## config.mk

```make
export PLATFORM = ihp-sg13g2
export DESIGN_NAME = eda_region_scan_ctrl
export DESIGN_NICKNAME = d
export VERILOG_FILES = /design/src/rtl/eda_region_scan_ctrl.sv
export SDC_FILE = /design/constraint.sdc
export NUM_CORES = 1
export LEC_CHECK = 0
export BUFFER_PORTS_ARGS = -buffer_cell sg13g2_buf_2
export CAP_MARGIN = 20
export CORE_UTILIZATION = 25
export DETAILED_ROUTE_END_ITERATION = 8
export HOLD_SLACK_MARGIN = 0.02
export MAX_ROUTING_LAYER = Metal4
export SLEW_MARGIN = 20
export SYNTH_ARGS = -nofsm -noshare
export SYNTH_HDL_FRONTEND = slang
export SYNTH_SLANG_ARGS = --single-unit
export TNS_END_PERCENT = 20
```

## constraint.sdc

```tcl
create_clock -name clk -period 1.65 [get_ports clk]
set_input_delay 0.165 -clock clk [delete_from_list [all_inputs] [get_ports clk]]
set_output_delay 0.165 -clock clk [all_outputs]
set_load 0.005 [all_outputs]
```

## src/rtl/eda_region_scan_ctrl.sv

```systemverilog
// eda_region_scan_ctrl: flood-fill region scanner over an M x N image.
// Ports: clk/reset_n, start/busy/done, region pulses, sticky stack_overflow,
//   visited-RAM control (clear, new pixel, center/neighbour addresses,
//   valid and push masks, visited flags, next unvisited pixel),
//   evaluator handshake (eval_valid/eval_ready, eval_push).
module eda_region_scan_ctrl #(
    parameter int M            = 4,
    parameter int N            = 4,
    parameter int WINDOW_WIDTH = 9,
    parameter int ADDR_WIDTH   = 4,
    parameter int I_WIDTH      = 2,
    parameter int J_WIDTH      = 2,
    parameter int STACK_DEPTH  = 16
) (
    input  logic                                    clk,
    input  logic                                    reset_n,
    input  logic                                    start,
    output logic                                    busy,
    output logic                                    done,
    output logic                                    region_start,
    output logic                                    region_done,
    output logic                                    stack_overflow,
    output logic                                    ram_clear,
    output logic                                    ram_new_pixel,
    output logic [ADDR_WIDTH-1:0]                   ram_center_addr,
    output logic [(WINDOW_WIDTH-1)*ADDR_WIDTH-1:0]  ram_nb_addr,
    output logic [WINDOW_WIDTH-2:0]                 ram_neigh_addr_valid,
    output logic [WINDOW_WIDTH-2:0]                 ram_push_positions,
    input  logic [WINDOW_WIDTH-2:0]                 ram_iterated_idx,
    input  logic [I_WIDTH-1:0]                      ram_next_row,
    input  logic [J_WIDTH-1:0]                      ram_next_col,
    input  logic                                    ram_iterated_all,
    output logic                                    eval_valid,
    input  logic                                    eval_ready,
    input  logic [WINDOW_WIDTH-2:0]                 eval_push
);

    localparam int NB   = WINDOW_WIDTH - 1;
    localparam int SPW  = $clog2(STACK_DEPTH + 1);
    localparam int IXW  = $clog2(STACK_DEPTH);
    localparam int SELW = $clog2(NB);

    typedef enum logic [2:0] {
        S_IDLE, S_CLEAR, S_SEED, S_POP, S_EVAL, S_PUSH, S_REND
    } state_t;

    state_t                 state_q, state_d;
    logic [SPW-1:0]         sp_q, sp_d;
    logic [ADDR_WIDTH-1:0]  cur_q, cur_d;
    logic [NB-1:0]          mask_q, mask_d;
    logic                   ovf_q, ovf_d;
    logic [ADDR_WIDTH-1:0]  stack_q [STACK_DEPTH];

    logic                   push_en;
    logic [ADDR_WIDTH-1:0]  push_addr;
    logic                   full;

    logic [I_WIDTH-1:0]     i_c, i_up, i_dn;
    logic [J_WIDTH-1:0]     j_c, j_lf, j_rt;
    logic                   up_ok, dn_ok, lf_ok, rt_ok;
    logic [NB-1:0]          nb_ok;
    logic [ADDR_WIDTH-1:0]  nb_a [NB];
    logic [NB-1:0]          hs_mask;
    logic [SELW-1:0]        sel;
    logic                   in_eval;

    // Neighbour geometry of the current pixel; edges never wrap.
    assign i_c   = cur_q[ADDR_WIDTH-1:J_WIDTH];
    assign j_c   = cur_q[J_WIDTH-1:0];
    assign i_up  = i_c - I_WIDTH'(1);
    assign i_dn  = i_c + I_WIDTH'(1);
    assign j_lf  = j_c - J_WIDTH'(1);
    assign j_rt  = j_c + J_WIDTH'(1);
    assign up_ok = (i_c != '0);
    assign dn_ok = (i_c != I_WIDTH'(M - 1));
    assign lf_ok = (j_c != '0);
    assign rt_ok = (j_c != J_WIDTH'(N - 1));

    assign nb_ok = {up_ok & lf_ok, up_ok, up_ok & rt_ok, lf_ok,
                    rt_ok, dn_ok & lf_ok, dn_ok, dn_ok & rt_ok};

    assign nb_a[7] = {i_up, j_lf};
    assign nb_a[6] = {i_up, j_c};
    assign nb_a[5] = {i_up, j_rt};
    assign nb_a[4] = {i_c,  j_lf};
    assign nb_a[3] = {i_c,  j_rt};
    assign nb_a[2] = {i_dn, j_lf};
    assign nb_a[1] = {i_dn, j_c};
    assign nb_a[0] = {i_dn, j_rt};

    assign in_eval              = (state_q == S_EVAL);
    assign ram_neigh_addr_valid = in_eval ? nb_ok : '0;
    assign hs_mask              = eval_push & nb_ok & ~ram_iterated_idx;
    assign busy                 = (state_q != S_IDLE);
    assign stack_overflow       = ovf_q;
    assign full                 = (sp_q == SPW'(STACK_DEPTH));

    for (genvar g = 0; g < NB; g++) begin : g_nb
        assign ram_nb_addr[g*ADDR_WIDTH +: ADDR_WIDTH] =
            (in_eval && nb_ok[g]) ? nb_a[g] : '0;
    end

    // Highest pending neighbour is pushed first.
    always_comb begin
        sel = '0;
        for (int k = 0; k < NB; k++) begin
            if (mask_q[k]) sel = SELW'(k);
        end
    end

    always_comb begin
        state_d            = state_q;
        sp_d               = sp_q;
        cur_d              = cur_q;
        mask_d             = mask_q;
        ovf_d              = ovf_q;
        push_en            = 1'b0;
        push_addr          = '0;
        done               = 1'b0;
        region_start       = 1'b0;
        region_done        = 1'b0;
        ram_clear          = 1'b0;
        ram_new_pixel      = 1'b0;
        ram_center_addr    = '0;
        ram_push_positions = '0;
        eval_valid         = 1'b0;

        unique case (state_q)
            S_IDLE: begin
                if (start) begin
                    ovf_d   = 1'b0;
                    state_d = S_CLEAR;
                end
            end
            S_CLEAR: begin
                ram_clear = 1'b1;
                state_d   = S_SEED;
            end
            S_SEED: begin
                if (ram_iterated_all) begin
                    done    = 1'b1;
                    state_d = S_IDLE;
                end else begin
                    ram_center_addr = {ram_next_row, ram_next_col};
                    ram_new_pixel   = 1'b1;
                    region_start    = 1'b1;
                    push_en         = 1'b1;
                    push_addr       = {ram_next_row, ram_next_col};
                    state_d         = S_POP;
                end
            end
            S_POP: begin
                if (sp_q == '0) begin
                    state_d = S_REND;
                end else begin
                    cur_d   = stack_q[IXW'(sp_q - SPW'(1))];
                    sp_d    = sp_q - SPW'(1);
                    state_d = S_EVAL;
                end
            end
            S_EVAL: begin
                ram_center_addr = cur_q;
                eval_valid      = 1'b1;
                if (eval_ready) begin
                    ram_push_positions = hs_mask;
                    mask_d             = hs_mask;
                    state_d            = S_PUSH;
                end
            end
            S_PUSH: begin
                if (mask_q == '0) begin
                    state_d = S_POP;
                end else begin
                    push_en   = 1'b1;
                    push_addr = nb_a[sel];
                    mask_d    = mask_q & ~(NB'(1) << sel);
                    if (mask_d == '0) state_d = S_POP;
                end
            end
            S_REND: begin
                region_done = 1'b1;
                state_d     = S_SEED;
            end
            default: state_d = S_IDLE;
        endcase

        // A push into a full stack is dropped and flagged.
        if (push_en) begin
            if (full) ovf_d = 1'b1;
            else      sp_d  = sp_q + SPW'(1);
        end
    end

    always_ff @(posedge clk or negedge reset_n) begin
        if (!reset_n) begin
            state_q <= S_IDLE;
            sp_q    <= '0;
            cur_q   <= '0;
            mask_q  <= '0;
            ovf_q   <= 1'b0;
        end else begin
            state_q <= state_d;
            sp_q    <= sp_d;
            cur_q   <= cur_d;
            mask_q  <= mask_d;
            ovf_q   <= ovf_d;
        end
    end

    always_ff @(posedge clk) begin
        if (push_en && !full) stack_q[IXW'(sp_q)] <= push_addr;
    end

endmodule

```

**After elaboration in Yosys (flattened, before gate mapping)**

Memories as Yosys holds them, arrays and structs flattened. A register that Yosys moved wholly into a read port is not among the register bits.
Index checks and enable logic that the tools add are counted.

- Bits in registers: 17
- Memory bits (writable): 64
- Bits of input ports: 25
- Output and inout port bits: 60
- Memories kept: 1

- Add/sub/neg operators: 6
- Order comparisons: 1
- Equal/unequal tests: 13
- Shift operators: 1
- Multiplexer cells: 54
- Bitwise operators: 11
- Reduce and logical (&&, ||, !) cells: 23

Memories:

| memory | depth | bits a word | rd ports | clocked after Yosys merged registers in | wr ports | line | text |
|---|---|---|---|---|---|---|---|
| stack_q | 16 | 4 | 1 | 1 | 1 | 52 | `logic [ADDR_WIDTH-1:0] stack_q [STACK_DEPTH];` |

Operator list:

| kind | number |
|---|---|
| 2-to-1 mux 4 bit | 12 |
| 2-to-1 mux 8 bit | 5 |
| 2-to-1 mux 3 bit | 9 |
| AND 8 bit | 3 |
| 2-to-1 mux 5 bit | 4 |
| one-hot mux 3 bit (6 select lines) | 1 |
| logical NOT 8 bit | 2 |
| inverter 8 bit | 2 |
| one-hot mux 4 bit (2 select lines) | 2 |
| one-hot mux 8 bit (2 select lines) | 1 |
| 2-to-1 mux 1 bit | 15 |
| binary-select mux 4 bit (select 3 bit) | 1 |
| != test 2 bit (second input constant) | 5 |
| == test 3 bit (second input constant) | 3 |
| logical AND 1 bit | 9 |
| left shift 1 x 3 -> 8 bit (first input constant) | 1 |
| == test 3 x 2 -> 1 bit (second input constant) | 2 |
| 2-to-1 mux 2 bit | 3 |
| AND reduction 3 bit | 2 |
| nonzero test 2 bit | 3 |
| adder 5 x 1 -> 5 bit (second input constant) | 1 |
| == test 5 bit (second input constant) | 1 |
| logical NOT 5 bit | 1 |
| subtractor 5 x 1 -> 5 bit (second input constant) | 1 |
| other kinds (14) | 20 |

**Longest topological paths before layout**

Gate-level depths: netlist of the first run.

- Word-level depth: 14
- Gate-level depth with buffers: 11
- Gate-level depth less buffers: 7

**Least setup slack after synthesis of the first run**

Ideal clock, no wire load.

- Path kind: reg-to-reg
- Start: reg mask_q[5]
- End: reg sp_q[4]
- Library setup time: 0.131 ns
- Data arrival time: 1.247 ns
- Required time: 1.519 ns
- Slack: 0.272 ns
- Cell stages (with the launch flop): 11
- Buffers on the path: 4
- Path through: dfrbpq_1 > buf_8 > nor4_2 > a21oi_2 > or2_1 > buf_4 > buf_8 > nand2b_1 > buf_8 > xor2_1 > a21oi_1

- Cells in the longest elaborated chain, start to end: 4

Ends and longest elaborated chain:

| element | line | text |
|---|---|---|
| start, declared | 50 | `logic [NB-1:0] mask_q, mask_d;` |
| start signal, assigned | 205 | `mask_q <= mask_d;` |
| logical NOT 8 bit | 171 | `if (mask_q == '0) begin` |
| 2-to-1 mux 1 bit | 171 |  |
| one-hot mux 1 bit (2 select lines) | 128 | `unique case (state_q)` |
| 2-to-1 mux 5 bit | 188 | `if (push_en) begin` |
| net sp_d[4] | 48 | `logic [SPW-1:0] sp_q, sp_d;` |
| end signal, assigned | 203 | `sp_q <= sp_d;` |
| end, declared | 48 |  |

The timed path passes the listed nets, and every way through them passes these cells.
A chain may end at the register's enable or synchronous reset.

**Worst setup path in the final report of the first run**

- Start: reg state_q[1]
- End: out ram_push_positions[0]

- Cells in the longest elaborated chain, start to end: 2

Ends and longest elaborated chain:

| element | line | text |
|---|---|---|
| start, declared | 47 | `state_t state_q, state_d;` |
| start signal, assigned | 202 | `state_q <= state_d;` |
| == test 3 bit | 128 |  |
| 2-to-1 mux 8 bit | 128 |  |
| end, declared | 28 | `output logic [WINDOW_WIDTH-2:0] ram_push_positions,` |

Every way passes these cells.

==> impl_metrics.py, run 1 <==
metrics = {
    "clocking": {
        "clock_latency_ps": 300,
        "cts_buffers": 17,
        "clockBufferDepth": 2,
        "htreeDepth": 4,
        "cts_tree": "done",
        "root_buffer": "buf_8",
        "path_clk_slew_ps": 30,
        "clock_sinks": 85,
    },
    "synthesis": {
        "syn-instance-count": 629,
        "syn_area_per_cell_sq_um": 14.9,
        "synth_cell_types": 35,
        "syn_area_sq_um": 9400,
        "synth_warnings": 1,
        "synth-seq-cells": 85,
        "ys_seq_area_share_pct": 44.3,
    },
    "setup_path": {
        "cp.required_ps": 1480,
        "crit_chain": "buf_2 > nor2_2 > nand2_2 > inv_1 > nand2_2 > buf_4 > nor4_2 > buf_2",
        "rr_worst_depth": 7,
        "cpPeakStageDelay_ps": 200,
        "r2r_slack_ps": 130,
        "worstSetupPathType": "register to output port",
        "worst-path-stages": 8,
        "worstPathArrival_ps": 1360,
        "cp-start-kind": "register",
        "critical-path-top-delay-family": "simple AND/OR/NAND/NOR gates",
        "crit_fanout": 7,
        "cp_num_buf_inv": 4,
        "endpoint_kind": "output port",
        "critPathSlowestCell": "dfrbpq_2",
    },
    "timing": {
        "setup_violations": 0,
        "rsz0062_at_grt": "yes",
        "tightest_slew_ps": 373,
        "holdWs_ps": 74.0,
        "fin_crit_ps": 1530,
        "drv_fanout": 1,
        "report.final.slew_viol_count": 0,
        "fin_crit_sh_pct": 92.7,
        "slew_headroom_pct": 85.1,
        "fin_worst_skew_ps": 7.56,
        "hold_viol_final": 0,
        "max_freq_mhz": 654,
    },
    "floorplanning": {
        "n_tap_cell": 0,
        "die_w_microns": 229,
        "rows": 50,
        "die-area_sq_um": 52400,
        "pin_count": 85,
        "core_area_sq_um": 36600,
        "start_util_pct": 25.7,
        "die_h_microns": 229,
    },
    "flow_run": {
        "maxCapViolCount": 0,
    },
    "power": {
        "leakage_nw": 1630,
        "peakVddDrop_v": 0.0256,
        "total_power_mw": 9.31,
        "power_density_nw_per_um2": 821,
    },
    "global_route": {
        "grt_pass1_vias": 4809,
        "grt_usage_pct": 7.16,
        "overflow": 0,
        "grt_pass1_wl_mm": 31.7,
        "grt_max_degree": 17,
        "grt_antenna_before_repair": 0,
    },
    "drt": {
        "drtIter0Drc": 228,
        "num_vias": 4825,
        "wl_per_cell_microns": 25.5,
        "dr.pass1.iters": 5,
        "wirelength_mm": 20.7,
        "drc": 0,
        "drtAntennaViolNets": 0,
        "vias_per_cell": 5.96,
    },
    "placement": {
        "hpwl_mm": 16.1,
        "place_congestion": 0.541,
        "portBuffers": 84,
    },
    "min_path": {
        "worst_hold_path_type": "primary input to register",
        "min_path_cells": 3,
    },
    "status": {
        "violations": "max-fanout violations",
        "status": "finished with violations",
    },
    "cells_and_area": {
        "multi_input_area_sq_um": 4320,
        "drive_gt1_share_pct": 17.8,
        "final_common_cell": "buf_2",
        "fillers": 2442,
        "register_area_sq_um": 4170,
        "syn_to_final_growth_pct": 20.7,
        "layout_common_cells": "98 x buf_2, 84 x dfrbpq_1, 76 x o21ai_1",
        "num_antenna_cells": 0,
        "nets": 826,
    },
}
-- synthesized netlist by cell type, drive strengths merged --
master	count	area, sq um
a221oi	7	102
buf	66	797
dfrbpq	85	4160
a22oi	34	369
nor4	12	142
mux4	6	229
xor2	3	43.5
or4	1	16.3
nand2	70	508
and4	1	14.5
nand3b	2	25.4
or2	5	47.2
nand2b	19	172
nand3	21	191
nand4	9	98.0
nor2b	22	200
nor2	68	494
a21oi	28	265
xnor2	2	29.0
nor3	15	143
a21o	9	114
mux2	7	127
inv	39	212
tiehi	1	7.26
and3	1	12.7
o21ai	76	689
and2	18	163
or3	2	25.4
-- stage by stage --
step                      std cells  utilization [%]  setup slack [ps]  instance area (sq um)  TNS [ps]
after floorplan                 692                -               272                   9860         0
after global placement          772             28.2              65.3                  10300         0
after detailed placement        772             28.2              70.4                  10300         0
after CTS                       801             30.6              5.81                  11200         0
after global routing            810             31.0             -7.90                  11300     -15.7
final                           810             31.0               121                  11300         0
-- routing by layer --
metal | routed length, microns | global-route usage, %
Metal2 | 11100 | 13.0
Metal3 | 8930 | 8.18
Metal4 | 685 | 0.0751
Metal5 | 0 | -
-- logic make-up after synthesis --
logic type	synth area share, %
other cells	0.0772
xor+xnor	0.772
buf+inv	10.7
compound gates	16.4
flops	44.3
simple gates	24.0
mux	3.78
-- flip-flops by register name, summed over array words and instances, names as in the netlist --
signal	count
cur_q	4
stack_q	64
mask_q	8
sp_q	5
stack_overflow	1
state_q	3
-- worst min-delay path, cell delays in order --
cell	delay, ps
buf_2	60
nor4_2	40
a21o_1	80
-- what timing repair did --
| action | in CTS | in global routing |
|---|---|---|
| gates resized for setup | 10 | 18 |
| pin swaps | 0 | 4 |
| setup endpoints to repair | 41 | 81 |
| setup buffers | 1 | 9 |
| hold buffers | 0 | 0 |
-- worst paths after layout --
| check | startpoint | end |
|---|---|---|
| max | state_q[1] | ram_push_positions[0] |
| min | ram_iterated_idx[3] | mask_q[3] |
| max reg2reg | mask_q[5] | stack_q[6][3] |
| min reg2reg | stack_q[5][2] | stack_q[5][2] |
| max in group asynchronous | reset_n | mask_q[5] |
| min in group asynchronous | reset_n | cur_q[1] |
-- power breakdown --
group	internal (mW)	total [mW]	switching (mW)
Combinational	1.35	3.15	1.80
Clock	1.47	2.16	0.686
Sequential	3.63	4.01	0.385
Total	6.44	9.31	2.87
-- layout make-up --
class	instances	area share, %
inverter	39	1.87
multi-input combinational	438	38.0
sequential	85	36.7
tie	64	4.09
clock buffer	17	6.60
clock inverter	11	0.528
timing repair buffer	156	12.2
(Power assumes the default switching activity.)
==> run 2, diff against run 1 <==
- PLACE_DENSITY_LB_ADDON: not set -> 0.25
==> run 2 against run 1 <==
Net effect: the flow still finishes with violations (max-fanout violations); non-clock buffer count increased by 14; critical path depth fell by 1; global-route usage is 0.53 points higher; total power grew 0.71%; fmax is 1.5% higher; largest power group unchanged; highest routed layer unchanged.
==> impl_metrics.py, run 2 (same netlist as run 1, synthesis figures left out) <==
metrics = {
    "cells_and_area": {
        "fillers": 2493,
        "nets": 840,
        "layout_common_cells": "98 x buf_2, 85 x dfrbpq_1, 76 x o21ai_1",
        "largest_reg_flops": 64,
        "final_core_util_pct": 31.4,
        "drive_gt1_share_pct": 17.2,
        "final_common_cell": "buf_2",
        "design_area_sq_um": 11500,
        "reg_top3": "stack_q (64), mask_q (8), sp_q (5)",
        "syn_to_final_growth_pct": 22.1,
        "stdcell_count": 824,
        "num_antenna_cells": 0,
        "regMostFlops": "stack_q",
    },
    "power": {
        "pwr-share-clk_pct": 23.2,
        "peakVddDrop_v": 0.0172,
        "internal-power_mw": 6.48,
        "leakage_nw": 1620,
        "sequentialPowerShare_pct": 42.5,
        "power_density_nw_per_um2": 817,
        "power_frac_comb_pct": 34.4,
        "sw_frac_of_total_pct": 30.9,
        "switchingPower_mw": 2.90,
    },
    "global_route": {
        "grt_max_degree": 17,
        "overflow": 0,
        "grt_antenna_before_repair": 0,
        "grt_pass1_wl_mm": 33.2,
        "grt_usage_pct": 7.70,
        "grt_pass1_vias": 4918,
    },
    "drt": {
        "drtIter0Drc": 222,
        "drc": 0,
        "drtAntennaViolNets": 0,
        "wirelength_mm": 21.8,
        "dr.pass1.iters": 4,
        "num_vias": 4768,
        "wl_per_cell_microns": 26.5,
        "vias_per_cell": 5.79,
    },
    "clocking": {
        "cts_hold_buf": 0,
        "clockBufferDepth": 2,
        "clock_latency_ps": 300,
        "path_clk_slew_ps": 30,
        "htreeDepth": 4,
        "cts_tree": "done",
        "cts_buffers": 17,
        "root_buffer": "buf_8",
        "clock_sinks": 85,
    },
    "timing": {
        "max_freq_mhz": 664,
        "tightest_slew_ps": 362,
        "hold_viol_final": 0,
        "rsz0062_at_grt": "yes",
        "fin_crit_sh_pct": 91.3,
        "setup_violations": 0,
        "slew_headroom_pct": 85.6,
        "fin_crit_ps": 1510,
        "drv_fanout": 1,
        "report.final.slew_viol_count": 0,
        "fin_worst_skew_ps": 4.56,
        "holdWs_ps": 68.3,
        "setup_ws_ps": 144,
    },
    "status": {
        "violations": "max-fanout violations",
        "status": "finished with violations",
    },
    "placement": {
        "hpwl_mm": 17.1,
        "placed_cells": 790,
        "place_area_sq_um": 10500,
        "portBuffers": 84,
        "place_ws_ps": -28.3,
        "place_congestion": 0.533,
    },
    "setup_path": {
        "endpoint_kind": "register",
        "worstPathArrival_ps": 1690,
        "crit_fanout": 7,
        "cp-start-kind": "register",
        "cp.required_ps": 1830,
        "worstSetupPathType": "register to register",
    },
    "floorplanning": {
        "die_h_microns": 229,
        "die_w_microns": 229,
        "core_area_sq_um": 36600,
        "die-area_sq_um": 52400,
        "rows": 50,
        "n_tap_cell": 0,
        "pin_count": 85,
        "start_util_pct": 25.7,
    },
    "min_path": {
        "worst_hold_path_type": "primary input to register",
    },
    "flow_run": {
        "maxCapViolCount": 0,
    },
}
## run 2: changes by cell type in the layout (fill, tap and decap cells not counted), sizes merged
cell	before	now
buf	173	187
## run 2: power by group through the flow
stage / Sequential [mW] / Clock (mW) / Combinational, mW
after detailed placement: 4.01 / 0 / 3.14
after global routing: 4.05 / 2.31 / 3.60
after CTS: 3.99 / 2.22 / 3.19
final: 3.98 / 2.17 / 3.23
after floorplan: 3.79 / 0 / 2.47
after global placement: 4.01 / 0 / 3.16
## run 2: per-layer routing
layer / global-route usage, % / routed length [microns]
Metal3: 9.07 / 9670
Metal4: 0 / 339
Metal2: 13.7 / 11800
Metal5: - / 0
## run 2: path summary, 6_finish.rpt
check	startpoint	end	slack, ps	depth (start not counted)
max in group asynchronous	reset_n	sp_q[0]	1210	2
worst max register to register	mask_q[5]	stack_q[2][0]	140	7
min in group asynchronous	reset_n	cur_q[2]	120	1
worst min-delay path	ram_iterated_idx[4]	mask_q[4]	70	3
worst max-delay path	mask_q[5]	stack_q[2][0]	140	7
worst min register to register	stack_q[15][2]	stack_q[15][2]	280	2
## run 2: what timing repair did
item	in CTS	in global routing
setup buffers	2	5
endpoints found under the setup margin	51	69
resized for setup	9	5
hold endpoints to repair	0	0
pin swaps	2	5
## run 2: area by class of cell
cell class	instances	area, sq um	share of cell area, %
Clock buffer	17	749	6.53
Clock inverter	11	59.9	0.522
Inverter	39	212	1.85
Multi-Input combinational cell	438	4270	37.2
Sequential cell	85	4160	36.3
Tie cell	64	464	4.05
Timing Repair Buffer	170	1550	13.5
## run 2: stage by stage
step | power, mW | setup TNS [ps]
2_1_floorplan | 6.25 | 0
3_3_place_gp | 7.17 | -527
3_5_place_dp | 7.15 | -163
4_1_cts | 9.40 | -2.69
5_1_grt | 9.96 | -18.9
6_report | 9.38 | 0
## run 2: worst max-delay path, stage by stage, from the launching register on
cell and delay, ps:
dfrbpq_1 250, nor4_2 250, nand2_1 180, o21ai_1 130
a221oi_1 130, a21oi_2 230, buf_2 160, o21ai_1 70
==> run 3, diff against run 2 <==
- clock period: 1.65 -> 1.5 ns (I/O delays scaled with it)
==> run 3 against run 2 <==
Net effect: the flow still finishes with violations (max-fanout violations); via count rose by 2.2%; wire length rose by 2.5%; final area rose by 4.3%; total power rose by 14%; core utilization rose by 1.3 points; flip-flop and latch count did not move; critical path type is now register to output port.
==> impl_metrics.py, run 3 (same netlist as run 1, synthesis figures left out) <==
metrics = {
    "cells_and_area": {
        "num_antenna_cells": 0,
        "reg_top3": "stack_q (64), mask_q (8), sp_q (5)",
        "nets": 869,
        "final_common_cell": "buf_2",
        "largest_reg_flops": 64,
        "design_area_sq_um": 12000,
        "stdcell_count": 853,
        "regMostFlops": "stack_q",
        "fillers": 2456,
        "syn_to_final_growth_pct": 27.3,
        "drive_gt1_share_pct": 20.9,
        "layout_common_cells": "100 x buf_2, 83 x dfrbpq_1, 76 x o21ai_1",
    },
    "clocking": {
        "root_buffer": "buf_8",
        "clockBufferDepth": 2,
        "cts_hold_buf": 0,
        "clock_sinks": 85,
        "clock_latency_ps": 300,
        "path_clk_slew_ps": 30,
        "htreeDepth": 4,
        "cts_buffers": 17,
        "cts_tree": "done",
    },
    "global_route": {
        "overflow": 0,
        "grt_pass1_wl_mm": 33.9,
        "grt_antenna_before_repair": 0,
        "grt_usage_pct": 7.82,
        "grt_pass1_vias": 4951,
        "grt_max_degree": 17,
    },
    "timing": {
        "holdWs_ps": 51.1,
        "report.final.slew_viol_count": 0,
        "fin_worst_skew_ps": 6.64,
        "drv_fanout": 1,
        "slew_headroom_pct": 85.8,
        "rsz0062_at_grt": "yes",
        "hold_viol_final": 0,
        "fin_crit_sh_pct": 95.0,
        "max_freq_mhz": 702,
        "setup_violations": 0,
        "setup_tns_ps": 0,
        "tightest_slew_ps": 356,
        "fin_crit_ps": 1420,
    },
    "setup_path": {
        "rr_worst_depth": 8,
        "endpoint_kind": "output port",
        "r2r_slack_ps": 80,
        "cp-start-kind": "register",
        "worstPathArrival_ps": 1270,
        "worstSetupPathType": "register to output port",
        "regToRegEndpoint": "stack_q[9][1]",
        "cp.required_ps": 1350,
        "crit_fanout": 8,
        "r2r_start": "mask_q[5]",
    },
    "power": {
        "pwr-share-clk_pct": 22.2,
        "sequentialPowerShare_pct": 40.8,
        "sw_frac_of_total_pct": 30.7,
        "leakage_nw": 1600,
        "power_density_nw_per_um2": 893,
        "peakVddDrop_v": 0.0169,
        "total_power_mw": 10.7,
        "power_frac_comb_pct": 36.9,
        "switchingPower_mw": 3.28,
        "internal-power_mw": 7.41,
    },
    "drt": {
        "num_vias": 4874,
        "drtAntennaViolNets": 0,
        "dr.pass1.iters": 4,
        "wl_per_cell_microns": 26.2,
        "drc": 0,
        "vias_per_cell": 5.71,
        "drtIter0Drc": 331,
        "wirelength_mm": 22.4,
    },
    "min_path": {
        "min_path_cells": 3,
        "min_from": "ram_iterated_idx[3]",
        "worst_hold_path_type": "primary input to register",
        "hold_path_end": "mask_q[3]",
    },
    "placement": {
        "place_congestion": 0.533,
        "place_area_sq_um": 10700,
        "portBuffers": 84,
        "hpwl_mm": 17.7,
        "placed_cells": 807,
    },
    "floorplanning": {
        "core_area_sq_um": 36600,
        "start_util_pct": 25.7,
        "die_h_microns": 229,
        "pin_count": 85,
        "die-area_sq_um": 52400,
        "n_tap_cell": 0,
        "die_w_microns": 229,
        "rows": 50,
    },
    "flow_run": {
        "maxCapViolCount": 0,
    },
    "status": {
        "violations": "max-fanout violations",
        "status": "finished with violations",
    },
}
==> run 3: changes by cell type in the layout (fill, tap and decap cells not counted), sizes merged <==
cell / previous run / this run
buf: 187 / 216
==> run 3: stage by stage <==
step	setup WS [ps]	util, %
final	75.2	32.7
after global routing	-70.8	32.7
after CTS	-7.43	31.9
after detailed placement	6.21	29.3
after global placement	20.8	29.3
after floorplan	122	-
==> run 3: timing repair <==
action | 4_1_cts | 5_1_grt
endpoints found under the setup margin | 46 | 92
pin swaps | 1 | 11
resized for setup | 20 | 34
endpoints found under the hold margin | 0 | 0
setup buffers | 2 | 17
==> run 3: area by class of cell <==
class / instances / area, sq um / share of cell area, %
clock inverter: 11 / 59.9 / 0.500
sequential: 85 / 4170 / 34.8
clock buffer: 17 / 749 / 6.26
multi-input combinational: 438 / 4360 / 36.4
inverter: 39 / 214 / 1.79
tie: 64 / 464 / 3.88
timing repair buffer: 199 / 1950 / 16.3
==> run 3: worst max path at each step <==
stage	start	endpoint	slack, ps
floorplan	mask_q[5]	sp_q[4]	120
global placement	mask_q[5]	stack_q[7][0]	20
detailed placement	mask_q[5]	stack_q[7][0]	6
CTS	state_q[0]	ram_center_addr[1]	-7
global route	state_q[0]	stack_q[4][1]	-70
finish	state_q[0]	ram_center_addr[1]	80
==> run 3: power groups by stage <==
| stage | clock network, mW | logic, mW | registers (mW) |
|---|---|---|---|
| global placement | 0 | 3.69 | 4.37 |
| floorplan | 0 | 2.71 | 4.17 |
| CTS | 2.43 | 3.75 | 4.35 |
| detailed placement | 0 | 3.67 | 4.37 |
| finish | 2.38 | 3.95 | 4.36 |
| global route | 2.51 | 4.39 | 4.43 |
==> run 3: metal layers <==
layer | vias up | global-route usage, % | wire, microns
Metal5 | - | - | 0
Metal4 | 0 | 0 | 527
Metal3 | 71 | 8.96 | 9580
Metal2 | 2217 | 14.2 | 12300
Metal1 | 2586 | - | -
==> run 3: critical path, cell delays in order (launching register included) <==
cell	delay [ps]
dfrbpq_1	220
nand2b_1	140
nor3_2	130
buf_8	120
and2_2	180
a21o_1	110
buf_2	80
